File: config.mk
export PLATFORM = ihp-sg13g2
export DESIGN_NAME = palette_sprite_renderer
export DESIGN_NICKNAME = d
export VERILOG_FILES = /design/src/rtl/sprite_pkg.sv /design/src/rtl/pipe_delay.sv /design/src/rtl/palette_sprite_renderer.sv
export SDC_FILE = /design/constraint.sdc
export NUM_CORES = 1
export LEC_CHECK = 0
export ABC_CLOCK_PERIOD_IN_PS = 3300
export BUFFER_PORTS_ARGS = -buffer_cell sg13g2_buf_2
export CAP_MARGIN = 15
export CORE_MARGIN = 22
export CORE_UTILIZATION = 54
export DETAILED_ROUTE_END_ITERATION = 8
export PLACE_DENSITY = 0.9
export SLEW_MARGIN = 0
export SYNTH_ARGS = -nofsm -noshare
export SYNTH_HDL_FRONTEND = slang
export SYNTH_SLANG_ARGS = --single-unit
File: constraint.sdc
create_clock -name vga_clk -period 3.3 [get_ports vga_clk]
set_clock_uncertainty 0.15 [all_clocks]
set_input_delay 0.66 -clock vga_clk [delete_from_list [all_inputs] [get_ports vga_clk]]
set_output_delay 0.66 -clock vga_clk [all_outputs]
set_load 0.1 [all_outputs]
File: src/rtl/sprite_pkg.sv
// Shared types and helpers for the palettised sprite layer.
// rgb12_t packs a {r,g,b} pixel; addr_w sizes the sprite ROM address.
package sprite_pkg;

  typedef struct packed {
    logic [3:0] r;
    logic [3:0] g;
    logic [3:0] b;
  } rgb12_t;

  localparam rgb12_t BLACK_RGB = '{r: 4'h0, g: 4'h0, b: 4'h0};

  function automatic int addr_w(
    input int frames,
    input int w,
    input int h
  );
    int n;
    n = frames * w * h;
    return (n > 1) ? $clog2(n) : 1;
  endfunction

endpackage

File: src/rtl/pipe_delay.sv
// Reset-to-zero shift register of DEPTH stages, W bits wide.
// Ports: clk, rst (async high), din -> dout delayed DEPTH edges.
module pipe_delay #(
  parameter int W     = 1,
  parameter int DEPTH = 1
) (
  input  logic         clk,
  input  logic         rst,
  input  logic [W-1:0] din,
  output logic [W-1:0] dout
);

  logic [DEPTH-1:0][W-1:0] sr_q;
  logic [DEPTH-1:0][W-1:0] sr_d;

  always_comb begin
    sr_d    = sr_q;
    sr_d[0] = din;
    for (int i = 1; i < DEPTH; i++) begin
      sr_d[i] = sr_q[i-1];
    end
  end

  always_ff @(posedge clk or posedge rst) begin
    if (rst) begin
      sr_q <= '0;
    end else begin
      sr_q <= sr_d;
    end
  end

  assign dout = sr_q[DEPTH-1];

endmodule

File: src/rtl/palette_sprite_renderer.sv
// Palettised sprite layer: position shadow regs, animation, ROM address
// stage and compositing over bg_rgb. Ports: VGA timing in, ROM/palette
// handshake, registered red/green/blue and hit out.
module palette_sprite_renderer
  import sprite_pkg::*;
#(
  parameter int SPR_W       = 32,
  parameter int SPR_H       = 32,
  parameter int FRAMES      = 4,
  parameter int IDX_W       = 4,
  parameter int SCALE_SHIFT = 0,
  parameter int TRANSP_IDX  = 0,
  parameter int FRAME_DIV   = 8,
  parameter int ROM_LAT     = 1,
  localparam int ADDR_W     = addr_w(FRAMES, SPR_W, SPR_H)
) (
  input  logic              vga_clk,
  input  logic              reset,
  input  logic [9:0]        DrawX,
  input  logic [9:0]        DrawY,
  input  logic              blank,
  input  logic              frame_start,
  input  logic [9:0]        pos_x,
  input  logic [9:0]        pos_y,
  input  logic              pos_valid,
  input  logic              anim_en,
  input  logic              flip_h,
  input  logic [11:0]       bg_rgb,
  output logic [ADDR_W-1:0] rom_address,
  input  logic [IDX_W-1:0]  rom_q,
  output logic [IDX_W-1:0]  pal_index,
  input  logic [11:0]       pal_rgb,
  output logic [3:0]        red,
  output logic [3:0]        green,
  output logic [3:0]        blue,
  output logic              hit
);

  localparam int XW    = $clog2(SPR_W);
  localparam int YW    = $clog2(SPR_H);
  localparam int FW    = (FRAMES > 1) ? $clog2(FRAMES) : 1;
  localparam int DW    = (FRAME_DIV > 1) ? $clog2(FRAME_DIV) : 1;
  localparam int BOX_W = SPR_W << SCALE_SHIFT;
  localparam int BOX_H = SPR_H << SCALE_SHIFT;

  localparam logic [ADDR_W-1:0] FRAME_SZ = ADDR_W'(SPR_W * SPR_H);
  localparam logic [FW-1:0]     LAST_FR  = FW'(FRAMES - 1);
  localparam logic [DW-1:0]     LAST_DIV = DW'(FRAME_DIV - 1);
  localparam logic [IDX_W-1:0]  T_IDX    = IDX_W'(TRANSP_IDX);

  // position shadow and animation state
  logic [9:0]    pend_x_q, pend_x_d;
  logic [9:0]    pend_y_q, pend_y_d;
  logic [9:0]    act_x_q,  act_x_d;
  logic [9:0]    act_y_q,  act_y_d;
  logic [FW-1:0] frame_q,  frame_d;
  logic [DW-1:0] div_q,    div_d;

  // address stage
  logic [ADDR_W-1:0] rom_address_q, rom_address_d;
  logic              in_box_q,      in_box_d;
  logic              blank_q,       blank_d;
  logic [11:0]       bg_q,          bg_d;

  // compositing stage
  rgb12_t rgb_q, rgb_d;
  logic   hit_q, hit_d;

  logic [10:0]   rx;
  logic [10:0]   ry;
  logic [XW-1:0] tx;
  logic [YW-1:0] ty;

  logic        in_box_al;
  logic        blank_al;
  logic [11:0] bg_al;
  logic        opaque;

  always_comb begin
    pend_x_d = pend_x_q;
    pend_y_d = pend_y_q;
    act_x_d  = act_x_q;
    act_y_d  = act_y_q;
    frame_d  = frame_q;
    div_d    = div_q;
    if (pos_valid) begin
      pend_x_d = pos_x;
      pend_y_d = pos_y;
    end
    // active always takes the pre-write pending value
    if (frame_start) begin
      act_x_d = pend_x_q;
      act_y_d = pend_y_q;
    end
    if (frame_start && anim_en) begin
      if (div_q == LAST_DIV) begin
        div_d   = '0;
        frame_d = (frame_q == LAST_FR) ? '0 : frame_q + FW'(1);
      end else begin
        div_d = div_q + DW'(1);
      end
    end
  end

  always_comb begin
    rx       = {1'b0, DrawX} - {1'b0, act_x_q};
    ry       = {1'b0, DrawY} - {1'b0, act_y_q};
    // bit 10 set means the pixel is left of / above the sprite
    in_box_d = !rx[10] && !ry[10] &&
               (rx < 11'(BOX_W)) && (ry < 11'(BOX_H));
    tx       = rx[SCALE_SHIFT +: XW];
    ty       = ry[SCALE_SHIFT +: YW];
    // SPR_W is a power of two, so SPR_W-1-tx is a bitwise invert
    if (flip_h) begin
      tx = ~tx;
    end
    rom_address_d = '0;
    if (in_box_d) begin
      rom_address_d = ADDR_W'(frame_q) * FRAME_SZ
                    + ADDR_W'({ty, tx});
    end
    blank_d = blank;
    bg_d    = bg_rgb;
  end

  // align box/blank/bg with rom_q
  pipe_delay #(
    .W     (14),
    .DEPTH (ROM_LAT)
  ) u_align (
    .clk  (vga_clk),
    .rst  (reset),
    .din  ({in_box_q, blank_q, bg_q}),
    .dout ({in_box_al, blank_al, bg_al})
  );

  always_comb begin
    opaque = in_box_al && (rom_q != T_IDX);
    rgb_d  = BLACK_RGB;
    hit_d  = 1'b0;
    if (blank_al) begin
      if (opaque) begin
        rgb_d = rgb12_t'(pal_rgb);
        hit_d = 1'b1;
      end else begin
        rgb_d = rgb12_t'(bg_al);
      end
    end
  end

  always_ff @(posedge vga_clk or posedge reset) begin
    if (reset) begin
      pend_x_q      <= '0;
      pend_y_q      <= '0;
      act_x_q       <= '0;
      act_y_q       <= '0;
      frame_q       <= '0;
      div_q         <= '0;
      rom_address_q <= '0;
      in_box_q      <= 1'b0;
      blank_q       <= 1'b0;
      bg_q          <= '0;
      rgb_q         <= BLACK_RGB;
      hit_q         <= 1'b0;
    end else begin
      pend_x_q      <= pend_x_d;
      pend_y_q      <= pend_y_d;
      act_x_q       <= act_x_d;
      act_y_q       <= act_y_d;
      frame_q       <= frame_d;
      div_q         <= div_d;
      rom_address_q <= rom_address_d;
      in_box_q      <= in_box_d;
      blank_q       <= blank_d;
      bg_q          <= bg_d;
      rgb_q         <= rgb_d;
      hit_q         <= hit_d;
    end
  end

  assign rom_address = rom_address_q;
  assign pal_index   = rom_q;
  assign red         = rgb_q.r;
  assign green       = rgb_q.g;
  assign blue        = rgb_q.b;
  assign hit         = hit_q;

endmodule

After elaboration in Yosys (flattened, before gate mapping)
Cells that the tools add are included.
{"block": "op_classes", "magnitude_cmp": 2, "n_reduce_logical": 9, "muxes": 8, "n_eq_ne": 2, "addsub": 5, "bitwise_logic": 1}
{"operator": "2-to-1 mux 12 bit", "count": 3}
{"operator": "< comparator 11 x 6 -> 1 bit (second input constant)", "count": 2}
{"operator": "subtractor 10 x 10 -> 11 bit", "count": 2}
{"operator": "adder 12 x 10 -> 12 bit", "count": 1}
{"operator": "logical AND 1 bit", "count": 5}
{"operator": "2-to-1 mux 5 bit", "count": 1}
{"operator": "inverter 5 bit", "count": 1}
{"operator": "nonzero test 4 bit", "count": 1}
{"operator": "adder 3 x 1 -> 3 bit (second input constant)", "count": 1}
{"operator": "== test 3 bit (second input constant)", "count": 1}
{"operator": "2-to-1 mux 3 bit", "count": 1}
{"operator": "adder 2 x 1 -> 2 bit (second input constant)", "count": 1}
{"operator": "== test 2 bit (second input constant)", "count": 1}
{"operator": "zero test 1 bit", "count": 2}
{"operator": "2-to-1 mux 1 bit", "count": 2}
{"operator": "2-to-1 mux 2 bit", "count": 1}
{"operator": "AND reduction 2 bit", "count": 1}
{"block": "totals", "input_bits": 75, "ff_bits": 98, "output_inout_bits": 29}

Longest topological paths before layout
Gate-level depths: netlist of the first run.
{"block": "depth", "word_depth": 6, "mapped_depth": 10}

Modules after synthesis
Synthesis of the first run repeated with hierarchy kept, for this count alone.
{"block": "hier_totals", "cells_unflattened": 429, "hier_area_um2": 8558.4}
{"module": "palette_sprite_renderer", "area_each_um2": 7865.3, "seq_area_each_um2": 4115.1, "cells_each": 414, "instances": 1}
{"module": "pipe_delay", "area_each_um2": 693.1, "seq_area_each_um2": 685.8, "cells_each": 15, "instances": 1}

Worst setup path before layout of the first run
OpenSTA, ideal clock, no wires.
{"block": "synth_path", "kind": "in2reg", "from": "in DrawX[0]", "to": "reg rom_address_q[9] (netlist: rom_address[9])", "required_ps": 3023, "stages": 10, "arrival_ps": 1942, "n_path_buf": 1, "setup_time_ps": 127, "setup_slack_ps": 1081, "cell_sequence": "nand2b_2 -> a221oi_1 -> nor2b_1 -> xnor2_1 -> o21ai_1 -> nand4_1 -> nor4_1 -> nand4_1 -> buf_4 -> nor3_2"}
{"block": "synth_via", "elab_chain_cells": 6}
{"element": "from (decl)", "line_no": "palette_sprite_renderer.sv:19", "text": "input logic [9:0] DrawX,"}
{"element": "subtractor 10 x 10 -> 11 bit (*)", "line_no": "palette_sprite_renderer.sv:106", "text": "rx = {1'b0, DrawX} - {1'b0, act_x_q};"}
{"element": "parallel branches: the longest is 4 deep, another holds adder 12 x 10 -> 12 bit"}
{"element": "2-to-1 mux 12 bit (*)", "line_no": "palette_sprite_renderer.sv:118", "text": "if (in_box_d) begin"}
{"element": "named net rom_address_d[9]", "line_no": "palette_sprite_renderer.sv:60", "text": "logic [ADDR_W-1:0] rom_address_q, rom_address_d;"}
{"element": "to (signal assigned)", "line_no": "palette_sprite_renderer.sv:172", "text": "rom_address_q <= rom_address_d;"}
{"element": "to (decl)", "line_no": "palette_sprite_renderer.sv:60"}
Mark *: on every way through the listed nets, which the timed path passes.
A chain may end at the register's enable or synchronous reset.

Final worst setup path of the first run
{"block": "layout_path", "from": "in DrawX[0]", "to": "reg rom_address_q[2] (netlist: rom_address[2])"}
The elaborated chain is that of the path after synthesis.

==> results of run 1 <==
## sequential cells by signal, summed over array words and instances, names as in the netlist, 10 cells and up
signal,cells
act_x_q,10
act_y_q,10
bg_q,12
pend_x_q,10
pend_y_q,10
rom_address,12
u_align.dout,14
## cell families after synthesis
family                    Yosys count
muxes                              49
xor gates and xnor gates           30
buffers and inverters              28
and+or+nand+nor                   124
AOI/OAI and AO/OA                  39
DFF                                98
## layout by cell type (no fill, tap or decap), types with 2 or more instances in the layout
cell             count
sg13g2_dfrbpq_1     98
sg13g2_buf_1        25
sg13g2_nand2_1      13
sg13g2_nor4_1        3
sg13g2_and4_1        2
sg13g2_xnor2_1      19
sg13g2_mux2_1       48
sg13g2_nor3_1        6
sg13g2_nand3b_1      2
sg13g2_nand3_1       5
sg13g2_o21ai_1      16
sg13g2_a21oi_1      14
sg13g2_xor2_1       11
sg13g2_a22oi_1       2
sg13g2_nor3_2       11
sg13g2_a221oi_1      5
sg13g2_or2_2         3
sg13g2_and2_1       15
sg13g2_nor2_1       19
sg13g2_nand4_1       5
sg13g2_nand2b_1     19
sg13g2_or2_1         2
sg13g2_a21o_1        2
sg13g2_inv_1        29
sg13g2_buf_8        16
sg13g2_buf_2       103
sg13g2_nor2b_1      14
## metal layers
metal   track usage  routed length, microns  vias to the layer above
Metal1            -                       -                     1614
Metal2        0.183                    7570                     1302
Metal3        0.107                    6000                       52
Metal4      0.00102                     236                        0
Metal5            0                       0                        -
## worst max-delay path: cells and delay by family
family	cells	cell delay (ps)
compound gates	2	410
buf+inv	3	440
xor+xnor	1	150
simple gates	6	800
## per-stage QoR
step | power [mW] | cell area [sq um] | hold slack [ps]
3_3_place_gp | 2.10 | 8920 | 34.3
4_1_cts | 2.79 | 9390 | 43.9
6_report | 2.78 | 9390 | 42.8
5_1_grt | 2.88 | 9390 | 39.7
3_5_place_dp | 2.12 | 8920 | 34.2
2_1_floorplan | 2.03 | 7910 | 33.6
## path summary, 6_finish.rpt
path                            start               end  slack [ps]  depth (start not counted)
hold reg to reg               bg_q[5]   u_align.dout[5]          40                          0
hold / removal                bg_q[5]   u_align.dout[5]          40                          0
min in group asynchronous       reset           blue[1]         520                          2
setup / recovery             DrawX[0]    rom_address[2]         880                         12
setup reg to reg           act_x_q[1]    rom_address[2]        1070                         11
max in group asynchronous       reset  u_align.dout[11]        1770                          5
## Yosys cell counts, types with 2 or more instances
cell,n
sg13g2_dfrbpq_1,98
sg13g2_mux2_1,48
sg13g2_nand2b_1,19
sg13g2_nor2_1,19
sg13g2_xnor2_1,19
sg13g2_o21ai_1,16
sg13g2_and2_1,15
sg13g2_inv_1,15
sg13g2_a21oi_1,14
sg13g2_nor2b_1,14
sg13g2_nand2_1,13
sg13g2_buf_1,11
sg13g2_nor3_2,11
sg13g2_xor2_1,11
sg13g2_nor3_1,6
sg13g2_a221oi_1,5
sg13g2_nand3_1,5
sg13g2_nand4_1,5
sg13g2_nor4_1,3
sg13g2_or2_2,3
sg13g2_a21o_1,2
sg13g2_a22oi_1,2
sg13g2_and4_1,2
sg13g2_nand3b_1,2
sg13g2_or2_1,2
## power by group through the flow
stage | registers, mW | logic, mW | clock network [mW]
2_1_floorplan | 1.80 | 0.231 | 0
3_3_place_gp | 1.77 | 0.329 | 0
3_5_place_dp | 1.78 | 0.342 | 0
4_1_cts | 1.76 | 0.345 | 0.682
5_1_grt | 1.77 | 0.376 | 0.730
6_report | 1.76 | 0.346 | 0.667
## layout make-up
type | instances | area (sq um)
clock inverters | 14 | 76.2
repair buffers | 128 | 1120
flip-flops and latches | 98 | 4800
multi-input cells | 242 | 2920
inverters | 15 | 81.6
clock buffers | 17 | 392
fillers | 625 | 4730
==> run_results.csv, run 1 <==
group,metric,value,unit
clocking,cts_num_sinks,98,
clocking,cts-resized-gates,0,
route,detail_route.vias_per_cell,5.77,
pwr,cellLeakagePower,368,nW
worst_setup_path,endpoint_kind,"flip-flop",
global_route,antenna_violations_before_repair,0,
synthesis,synth_xor_area_frac,0.0550,
synthesis,synth_compound_area_frac,0.0495,
route,vias_after_detailed_routing,2968,
synthesis,cell_taking_the_most_area_after_synthesis,"sg13g2_dfrbpq_1",
placement,place_worst_setup_slack,634,ps
worst_setup_path,start_kind,"input port",
floorplan,die_area,27200,sq um
clocking,tritoncts.num_buffers,17,
placement,placement.io_buffers,103,
floorplan,boundaryPins,104,
worst_setup_path,worst_setup_path_type,"in -> reg",
global_route,maximum_number_of_pins_on_one_net_before_global_route_repair,17,
route,drt-initial-drc-count,144,
synthesis,post_synth_and_or_nand_nor_area_fraction,0.153,
clocking,ctsHoldBuffers,0,
floorplan,std_cell_rows,31,
clocking,htree_levels,4,
timing,worst_pin_slew,307,ps
finish,finish.utilization,0.665,
pwr,cell_area_power_density,296,nW/um^2
clocking,tritoncts,"done",
timing,drv_fanout,1,
pwr,power.ir.vdd_worst,5.49,mV
synthesis,main_area_contributors_after_synthesis,"sg13g2_dfrbpq_1 61%, sg13g2_mux2_1 11%, sg13g2_xnor2_1 3.5%",
synthesis,ys_ff_latch,98,
synthesis,netlist_instances,368,
synthesis,ys_warn_count,1,
pwr,fraction_of_power_spent_switching_nets,0.189,
timing,tns,0,ps
synthesis,yosysTopAreaCellShare,0.607,
finish,final_layout_size_suffix_gt1_frac,0.270,
synthesis,yosys.cell_types.count,33,
placement,place.detailed.hpwl,11200,microns
finish,area.growth.synth_to_final,18.7,%
run,cap_viol_max_count,0,
worst_setup_path,critPathArrivalTime,2450,ps
worst_setup_path,timing.critical_path.required,3330,ps
pwr,power.switching,0.524,mW
worst_setup_path,timing.critical_path.cells,"buf_2 -> nand2b_2 -> a221oi_1 -> nor2b_1 -> xnor2_1 -> o21ai_1 -> nand4_1 -> nor4_1 -> nand4_1 -> buf_1 -> buf_1 -> nor3_1",
worst_setup_path,cp_slowest_stage_delay,300,ps
synthesis,largest_family_of_logic_cells_by_synthesized_area,"simple AND/OR/NAND/NOR gates",
pwr,clock_power_share,0.240,
synthesis,seq_area_frac_synth,0.607,
worst_hold_path,worstHoldPathType,"reg -> reg",
synthesis,dominantRegCellSynth,"sg13g2_dfrbpq_1",
timing,max_clock_freq,413,MHz
finish,design.final.nets,577,
finish,insertedDiodeCount,0,
clocking,clk-insertion-delay-late,340,ps
route,drtPass1Iterations,4,
run_status,violations,"max-fanout violations",
floorplan,floorplan.die.height,165,microns
synthesis,postSynthAreaPerCell,21.5,sq um
global_route,gr-usage-all-layers,0.0704,
timing,period_share,0.733,
clocking,clk_pin_slew_worst_paths,40,ps
timing,final_critical_path_setup_slack,881,ps
global_route,grt_pass1_vias,3104,
placement,routabilityCongestion,0.525,
global_route,global_route.overflow_total,0,
global_route,grt_first_pass_wirelength,21000,microns
timing,grt_setup_unrepaired,"false",
finish,instances_no_fill,514,
synthesis,mappedNetlistNets,443,
timing,final-max-slew-violation-count,0,
floorplan,core_area,14100,sq um
floorplan,die_width,165,microns
clocking,max-clock-path-buffers,2,
run_status,run_status,"finished, violations left",
placement,post-place-cells,483,
timing,timing.slew.headroom,0.878,
pwr,combinationalPowerShare,0.125,
worst_setup_path,critical_path.slowest_cell,"sg13g2_a221oi_1",
pwr,seqPwrFrac,0.635,
synthesis,syn-cell-area,7910,sq um
timing,setup_viol,0,
synthesis,yosys-mux-area-fraction,0.113,
route,antenna_violating_nets_post_route,0,
timing,final_hold_viol_count,0,
route,remaining_drc_errors,0,
floorplan,n_tap_cell,0,
floorplan,floorplan.initialDensity,0.560,
clocking,postCtsSetupRepairBufs,0,
route,drt-wirelength-per-cell,26.9,microns
clocking,root_buffer,"sg13g2_buf_4",
route,postRouteWirelength,13800,microns
pwr,cell_internal_power,2.25,mW
worst_setup_path,crit_fanout,8,
timing,final.min_clock_period,2420,ps
Power figures use the tool's default switching activity.
==> run 2: changes to the inputs <==
--- a/config.mk
+++ b/config.mk
@@ -5,13 +5,13 @@
 export SDC_FILE = /design/constraint.sdc
 export NUM_CORES = 1
 export LEC_CHECK = 0
-export ABC_CLOCK_PERIOD_IN_PS = 3300
+export ABC_CLOCK_PERIOD_IN_PS = 2200
 export BUFFER_PORTS_ARGS = -buffer_cell sg13g2_buf_2
 export CAP_MARGIN = 15
 export CORE_MARGIN = 22
-export CORE_UTILIZATION = 54
+export CORE_UTILIZATION = 49
 export DETAILED_ROUTE_END_ITERATION = 8
-export PLACE_DENSITY = 0.9
+export PLACE_DENSITY = 0.87
 export SLEW_MARGIN = 0
 export SYNTH_ARGS = -nofsm -noshare
 export SYNTH_HDL_FRONTEND = slang
==> constraint.sdc (replaced) <==
create_clock -name vga_clk -period 2.2 [get_ports vga_clk]
set_clock_uncertainty 0.15 [all_clocks]
set_input_delay 0.44 -clock vga_clk [delete_from_list [all_inputs] [get_ports vga_clk]]
set_output_delay 0.44 -clock vga_clk [all_outputs]
set_load 0.1 [all_outputs]
==> run 2 against run 1 <==
The flow still finishes with violations (max-fanout violations). Sequential cell count unchanged. Combinational power up 49%. First-iteration DRC count down 9.0%. Cell area up 0.35%. Sequential power up 50%. Die area up 7.4%. Sequential share of layout area down 0.18 points. Via count down 0.47%. Power up 50%. Non-clock buffer count up 3. Worst hold slack worse by 1.3 ps.
==> run_results.csv, run 2 (same netlist as run 1, synthesis figures left out) <==
group,metric,value,unit
run_status,run_status,"finished, violations left",
run_status,violations,"max-fanout violations",
worst_setup_path,crit_fanout,5,
worst_hold_path,hold-path-cell-count,0,
finish,layout_commonest_cell,"sg13g2_buf_2",
worst_hold_path,worstHoldPathType,"reg -> reg",
route,remaining_drc_errors,0,
finish,insertedDiodeCount,0,
global_route,grt_pass1_vias,2993,
worst_setup_path,timing.critical_path.required,2250,ps
global_route,global_route.overflow_total,0,
pwr,fin_total_pwr,4.15,mW
placement,routabilityCongestion,0.543,
route,antenna_violating_nets_post_route,0,
global_route,gr-usage-all-layers,0.0626,
timing,timing.slew.headroom,0.903,
worst_setup_path,critical_path_s_most_frequent_cell,"sg13g2_nor3_2",
floorplan,floorplan.initialDensity,0.500,
worst_setup_path,worst_reg_to_reg_cells,10,
clocking,ctsHoldBuffers,0,
global_route,antenna_violations_before_repair,0,
worst_setup_path,critical_path.top_delay_family,"simple AND/OR/NAND/NOR gates",
timing,final.min_clock_period,1930,ps
finish,finish.utilization,0.596,
clocking,cts-resized-gates,0,
placement,post-place-cells,486,
floorplan,boundaryPins,104,
route,routed.top_layer,"Metal4",
route,detail_route.vias_per_cell,5.71,
finish,final_layout_size_suffix_gt1_frac,0.280,
timing,worst_pin_slew,243,ps
worst_setup_path,worst_setup_path_type,"reg -> reg",
timing,tns,0,ps
route,postRouteWirelength,13400,microns
clocking,postCtsSetupRepairBufs,0,
finish,instances_no_fill,517,
route,wire_length_on_metal3,5210,microns
timing,max_clock_freq,519,MHz
timing,period_share,0.875,
floorplan,floorplan.die.height,171,microns
global_route,grt_first_pass_wirelength,20300,microns
finish,post-route-cell-area,9420,sq um
worst_setup_path,critPathArrivalTime,1980,ps
timing,final-max-slew-violation-count,0,
clocking,htree_levels,4,
clocking,tritoncts.num_buffers,17,
route,dr_wl_metal4,166,microns
worst_setup_path,critical_path.slowest_cell,"sg13g2_dfrbpq_1",
pwr,cellLeakagePower,467,nW
finish,largest_register_ffs,14,
clocking,clk_pin_slew_worst_paths,40,ps
floorplan,std_cell_rows,33,
timing,setup_viol,0,
route,drtPass1Iterations,4,
route,metal2Wirelength,8060,microns
clocking,max-clock-path-buffers,2,
global_route,maximum_number_of_pins_on_one_net_before_global_route_repair,17,
worst_setup_path,regToRegEndpoint,"rom_address[7]",
run,cap_viol_max_count,0,
clocking,tritoncts,"done",
floorplan,die_area,29300,sq um
clocking,cts_num_sinks,98,
timing,grt_setup_unrepaired,"false",
floorplan,n_tap_cell,0,
placement,placement.io_buffers,103,
worst_setup_path,reg2reg_slack,270,ps
finish,area.growth.synth_to_final,19.1,%
clocking,clk-insertion-delay-late,330,ps
floorplan,core_area,15800,sq um
route,vias_after_detailed_routing,2954,
floorplan,die_width,171,microns
finish,design.final.nets,580,
timing,final_hold_viol_count,0,
finish,commonest_non_fill_non_tap_cells_in_the_layout,"108 x sg13g2_buf_2, 98 x sg13g2_dfrbpq_1, 48 x sg13g2_mux2_1, 28 x sg13g2_inv_1, 23 x sg13g2_buf_1",
route,drt-wirelength-per-cell,26.0,microns
placement,placed_area,8960,sq um
pwr,power.ir.vdd_worst,7.71,mV
worst_setup_path,rr_startpoint,"act_y_q[0]",
worst_hold_path,min-delay-start,"bg_q[1]",
timing,drv_fanout,1,
pwr,cell_area_power_density,440,nW/um^2
worst_setup_path,timing.critical_path.cells,"nor2b_2 -> a221oi_1 -> nor3_1 -> nor3_2 -> o21ai_1 -> a21oi_1 -> or3_1 -> and4_1 -> buf_1 -> nor3_2",
worst_setup_path,cp_slowest_stage_delay,210,ps
worst_setup_path,start_kind,"flip-flop",
worst_hold_path,worstHoldEndpoint,"u_align.dout[1]",
worst_setup_path,endpoint_kind,"flip-flop",
route,drt-initial-drc-count,131,
clocking,root_buffer,"sg13g2_buf_4",
placement,place.detailed.hpwl,11000,microns
worst_setup_path,cp_num_buf_inv,1,
[run 2: final cells by class]
type,instances,area [sq um]
Clock buffer,17,392
Clock inverter,14,76.2
Fill cell,778,6380
Inverter,15,83.5
Multi-Input combinational cell,242,2920
Sequential cell,98,4800
Timing Repair Buffer,131,1150
[run 2: stage by stage]
stage / hold WS, ps / setup slack, ps
after floorplan: 33.6 / 201
after global placement: 34.3 / 62.0
after detailed placement: 34.2 / 5.11
after CTS: 28.4 / 287
after global routing: 8.01 / 161
final: 41.5 / 275
[run 2: report_power, final]
group / internal [mW] / total, mW / switching, mW
sequential: 2.57 / 2.64 / 0.0696
combinational: 0.239 / 0.515 / 0.276
clock: 0.567 / 0.992 / 0.425
[run 2: worst max-delay path by stage]
| stage | startpoint | end | slack, ps | depth (start not counted) |
|---|---|---|---|---|
| after floorplan | DrawX[0] | rom_address[9] | 200 | 10 |
| after global placement | DrawX[0] | rom_address[1] | 60 | 11 |
| after detailed placement | DrawX[0] | rom_address[2] | 5 | 10 |
| after CTS | act_y_q[0] | rom_address[2] | 290 | 10 |
| after global routing | act_y_q[0] | rom_address[2] | 160 | 10 |
| final | act_y_q[0] | rom_address[7] | 270 | 10 |
[run 2: per-layer routing]
layer   track usage  vias up
Metal2        0.171     1292
Metal1            -     1617
Metal3       0.0893       45
Metal4            0        0
Metal5            0        -
==> run 3: changes to the inputs <==
--- a/config.mk
+++ b/config.mk
@@ -11,6 +11,7 @@
 export CORE_MARGIN = 22
 export CORE_UTILIZATION = 49
 export DETAILED_ROUTE_END_ITERATION = 8
+export MAX_ROUTING_LAYER = Metal4
 export PLACE_DENSITY = 0.87
 export SLEW_MARGIN = 0
 export SYNTH_ARGS = -nofsm -noshare
==> run 3 against run 2 <==
Cell area unchanged. Clock-buffer cell count did not move. The run still ends with max-fanout violations unresolved. Sequential share of layout area unchanged. Largest power group unchanged. First-iteration DRC count shrank 13%. Maximum frequency rose by 0.42%. Worst hold slack about the same. Sequential power barely moved.
==> run_results.csv, run 3 (same netlist as run 1, synthesis figures left out) <==
group,metric,value,unit
timing,worst_pin_slew,250,ps
run,cap_viol_max_count,0,
timing,timing.slew.headroom,0.900,
route,antenna_violating_nets_post_route,0,
floorplan,std_cell_rows,33,
finish,area.growth.synth_to_final,19.1,%
clocking,clk-insertion-delay-late,330,ps
route,drtPass1Iterations,4,
route,drt-wirelength-per-cell,26.0,microns
clocking,ctsHoldBuffers,0,
worst_setup_path,worstSetupStartpoint,"act_y_q[0]",
finish,insertedDiodeCount,0,
floorplan,floorplan.die.height,171,microns
timing,drv_fanout,1,
finish,final_layout_size_suffix_gt1_frac,0.280,
global_route,grt_first_pass_wirelength,20300,microns
worst_hold_path,worstHoldPathType,"reg -> reg",
worst_setup_path,timing.critical_path.required,2250,ps
floorplan,n_tap_cell,0,
pwr,combinationalPowerShare,0.124,
clocking,cts-resized-gates,0,
pwr,cell_area_power_density,441,nW/um^2
floorplan,core_area,15800,sq um
finish,layout_commonest_cell,"sg13g2_buf_2",
pwr,fin_total_pwr,4.15,mW
route,detail_route.vias_per_cell,5.66,
pwr,power.switching,0.772,mW
clocking,root_buffer,"sg13g2_buf_4",
worst_hold_path,min-delay-start,"bg_q[1]",
placement,placement.io_buffers,103,
run_status,run_status,"finished, violations left",
placement,routabilityCongestion,0.676,
pwr,power.ir.vdd_worst,7.71,mV
route,vias_after_detailed_routing,2928,
floorplan,floorplan.initialDensity,0.500,
pwr,cellLeakagePower,467,nW
floorplan,die_area,29300,sq um
timing,setup_viol,0,
route,postRouteWirelength,13400,microns
worst_setup_path,start_kind,"flip-flop",
timing,period_share,0.872,
global_route,antenna_violations_before_repair,0,
worst_setup_path,critPathArrivalTime,1970,ps
timing,fin_worst_hold_slack,41.6,ps
route,drt-initial-drc-count,114,
clocking,tritoncts,"done",
global_route,grt_pass1_vias,3007,
timing,final.min_clock_period,1920,ps
clocking,tritoncts.num_buffers,17,
worst_setup_path,rr_startpoint,"act_y_q[0]",
route,remaining_drc_errors,0,
run_status,violations,"max-fanout violations",
clocking,max-clock-path-buffers,2,
clocking,cts_num_sinks,98,
clocking,clk_pin_slew_worst_paths,40,ps
pwr,cell_internal_power,3.38,mW
finish,largest_register_ffs,14,
timing,max_clock_freq,522,MHz
pwr,clock_power_share,0.239,
finish,commonest_non_fill_non_tap_cells_in_the_layout,"108 x sg13g2_buf_2, 98 x sg13g2_dfrbpq_1, 48 x sg13g2_mux2_1, 28 x sg13g2_inv_1, 23 x sg13g2_buf_1",
global_route,global_route.overflow_total,0,
global_route,gr-usage-all-layers,0.0868,
pwr,fraction_of_power_spent_switching_nets,0.186,
pwr,seqPwrFrac,0.637,
timing,grt_setup_unrepaired,"false",
clocking,postCtsSetupRepairBufs,0,
floorplan,die_width,171,microns
global_route,maximum_number_of_pins_on_one_net_before_global_route_repair,17,
finish,design.final.nets,580,
clocking,htree_levels,4,
timing,final-max-slew-violation-count,0,
floorplan,boundaryPins,104,
timing,final_hold_viol_count,0,
timing,tns,0,ps
worst_setup_path,endpoint_kind,"flip-flop",
placement,place.detailed.hpwl,11000,microns
worst_setup_path,worst_setup_path_type,"reg -> reg",
worst_setup_path,crit_fanout,5,
[run 3: cell counts in the layout (fill, tap and decap cells not counted)]
Identical to the previous run, type by type.
[run 3: cell type report]
cell class                 count  area (sq um)
fill                         778          6380
sequential                    98          4800
multi-input combinational    242          2920
timing repair buffer         131          1150
clock buffer                  17           392
inverter                      15          83.5
clock inverter                14          76.2
[run 3: metal layers]
layer   up-vias  wire, microns  global-route usage
Metal5        -              0                   -
Metal4        0            268                   0
Metal3       46           5210              0.0894
Metal2     1268           7940               0.170
Metal1     1614              -                   -
[run 3: path summary, 6_finish.rpt]
path                                    end  slack, ps  cells past startpoint
setup / recovery             rom_address[7]        280                     10
hold / removal              u_align.dout[1]         40                      0
setup reg to reg             rom_address[7]        280                     10
hold reg to reg             u_align.dout[1]         40                      0
max in group asynchronous  u_align.dout[11]       1110                      5
min in group asynchronous       pend_y_q[2]        220                      2
[run 3: power groups by stage]
stage / Combinational, mW / Clock (mW) / Sequential, mW
floorplan: 0.347 / 0 / 2.69
CTS: 0.514 / 1.02 / 2.65
finish: 0.516 / 0.993 / 2.64
global route: 0.558 / 1.08 / 2.66
global placement: 0.495 / 0 / 2.66
detailed placement: 0.511 / 0 / 2.67
[run 3: worst max-delay path, cell delays in order (launching register included)]
cell	delay [ps]
sg13g2_dfrbpq_1	210
sg13g2_nor2b_2	150
sg13g2_a221oi_1	100
sg13g2_nor3_1	200
sg13g2_nor3_2	100
sg13g2_o21ai_1	180
sg13g2_a21oi_1	180
sg13g2_or3_1	180
sg13g2_and4_1	90
sg13g2_buf_1	140
sg13g2_nor3_2	110
[run 3: metrics by stage]
stage / instances / worst slack [ps] / area, sq um / utilization
floorplan: 368 / 201 / 7910 / -
detailed placement: 486 / 5.11 / 8960 / 0.567
global placement: 486 / 62.0 / 8960 / 0.567
global route: 517 / 162 / 9420 / 0.596
finish: 517 / 283 / 9420 / 0.596
CTS: 517 / 287 / 9420 / 0.596
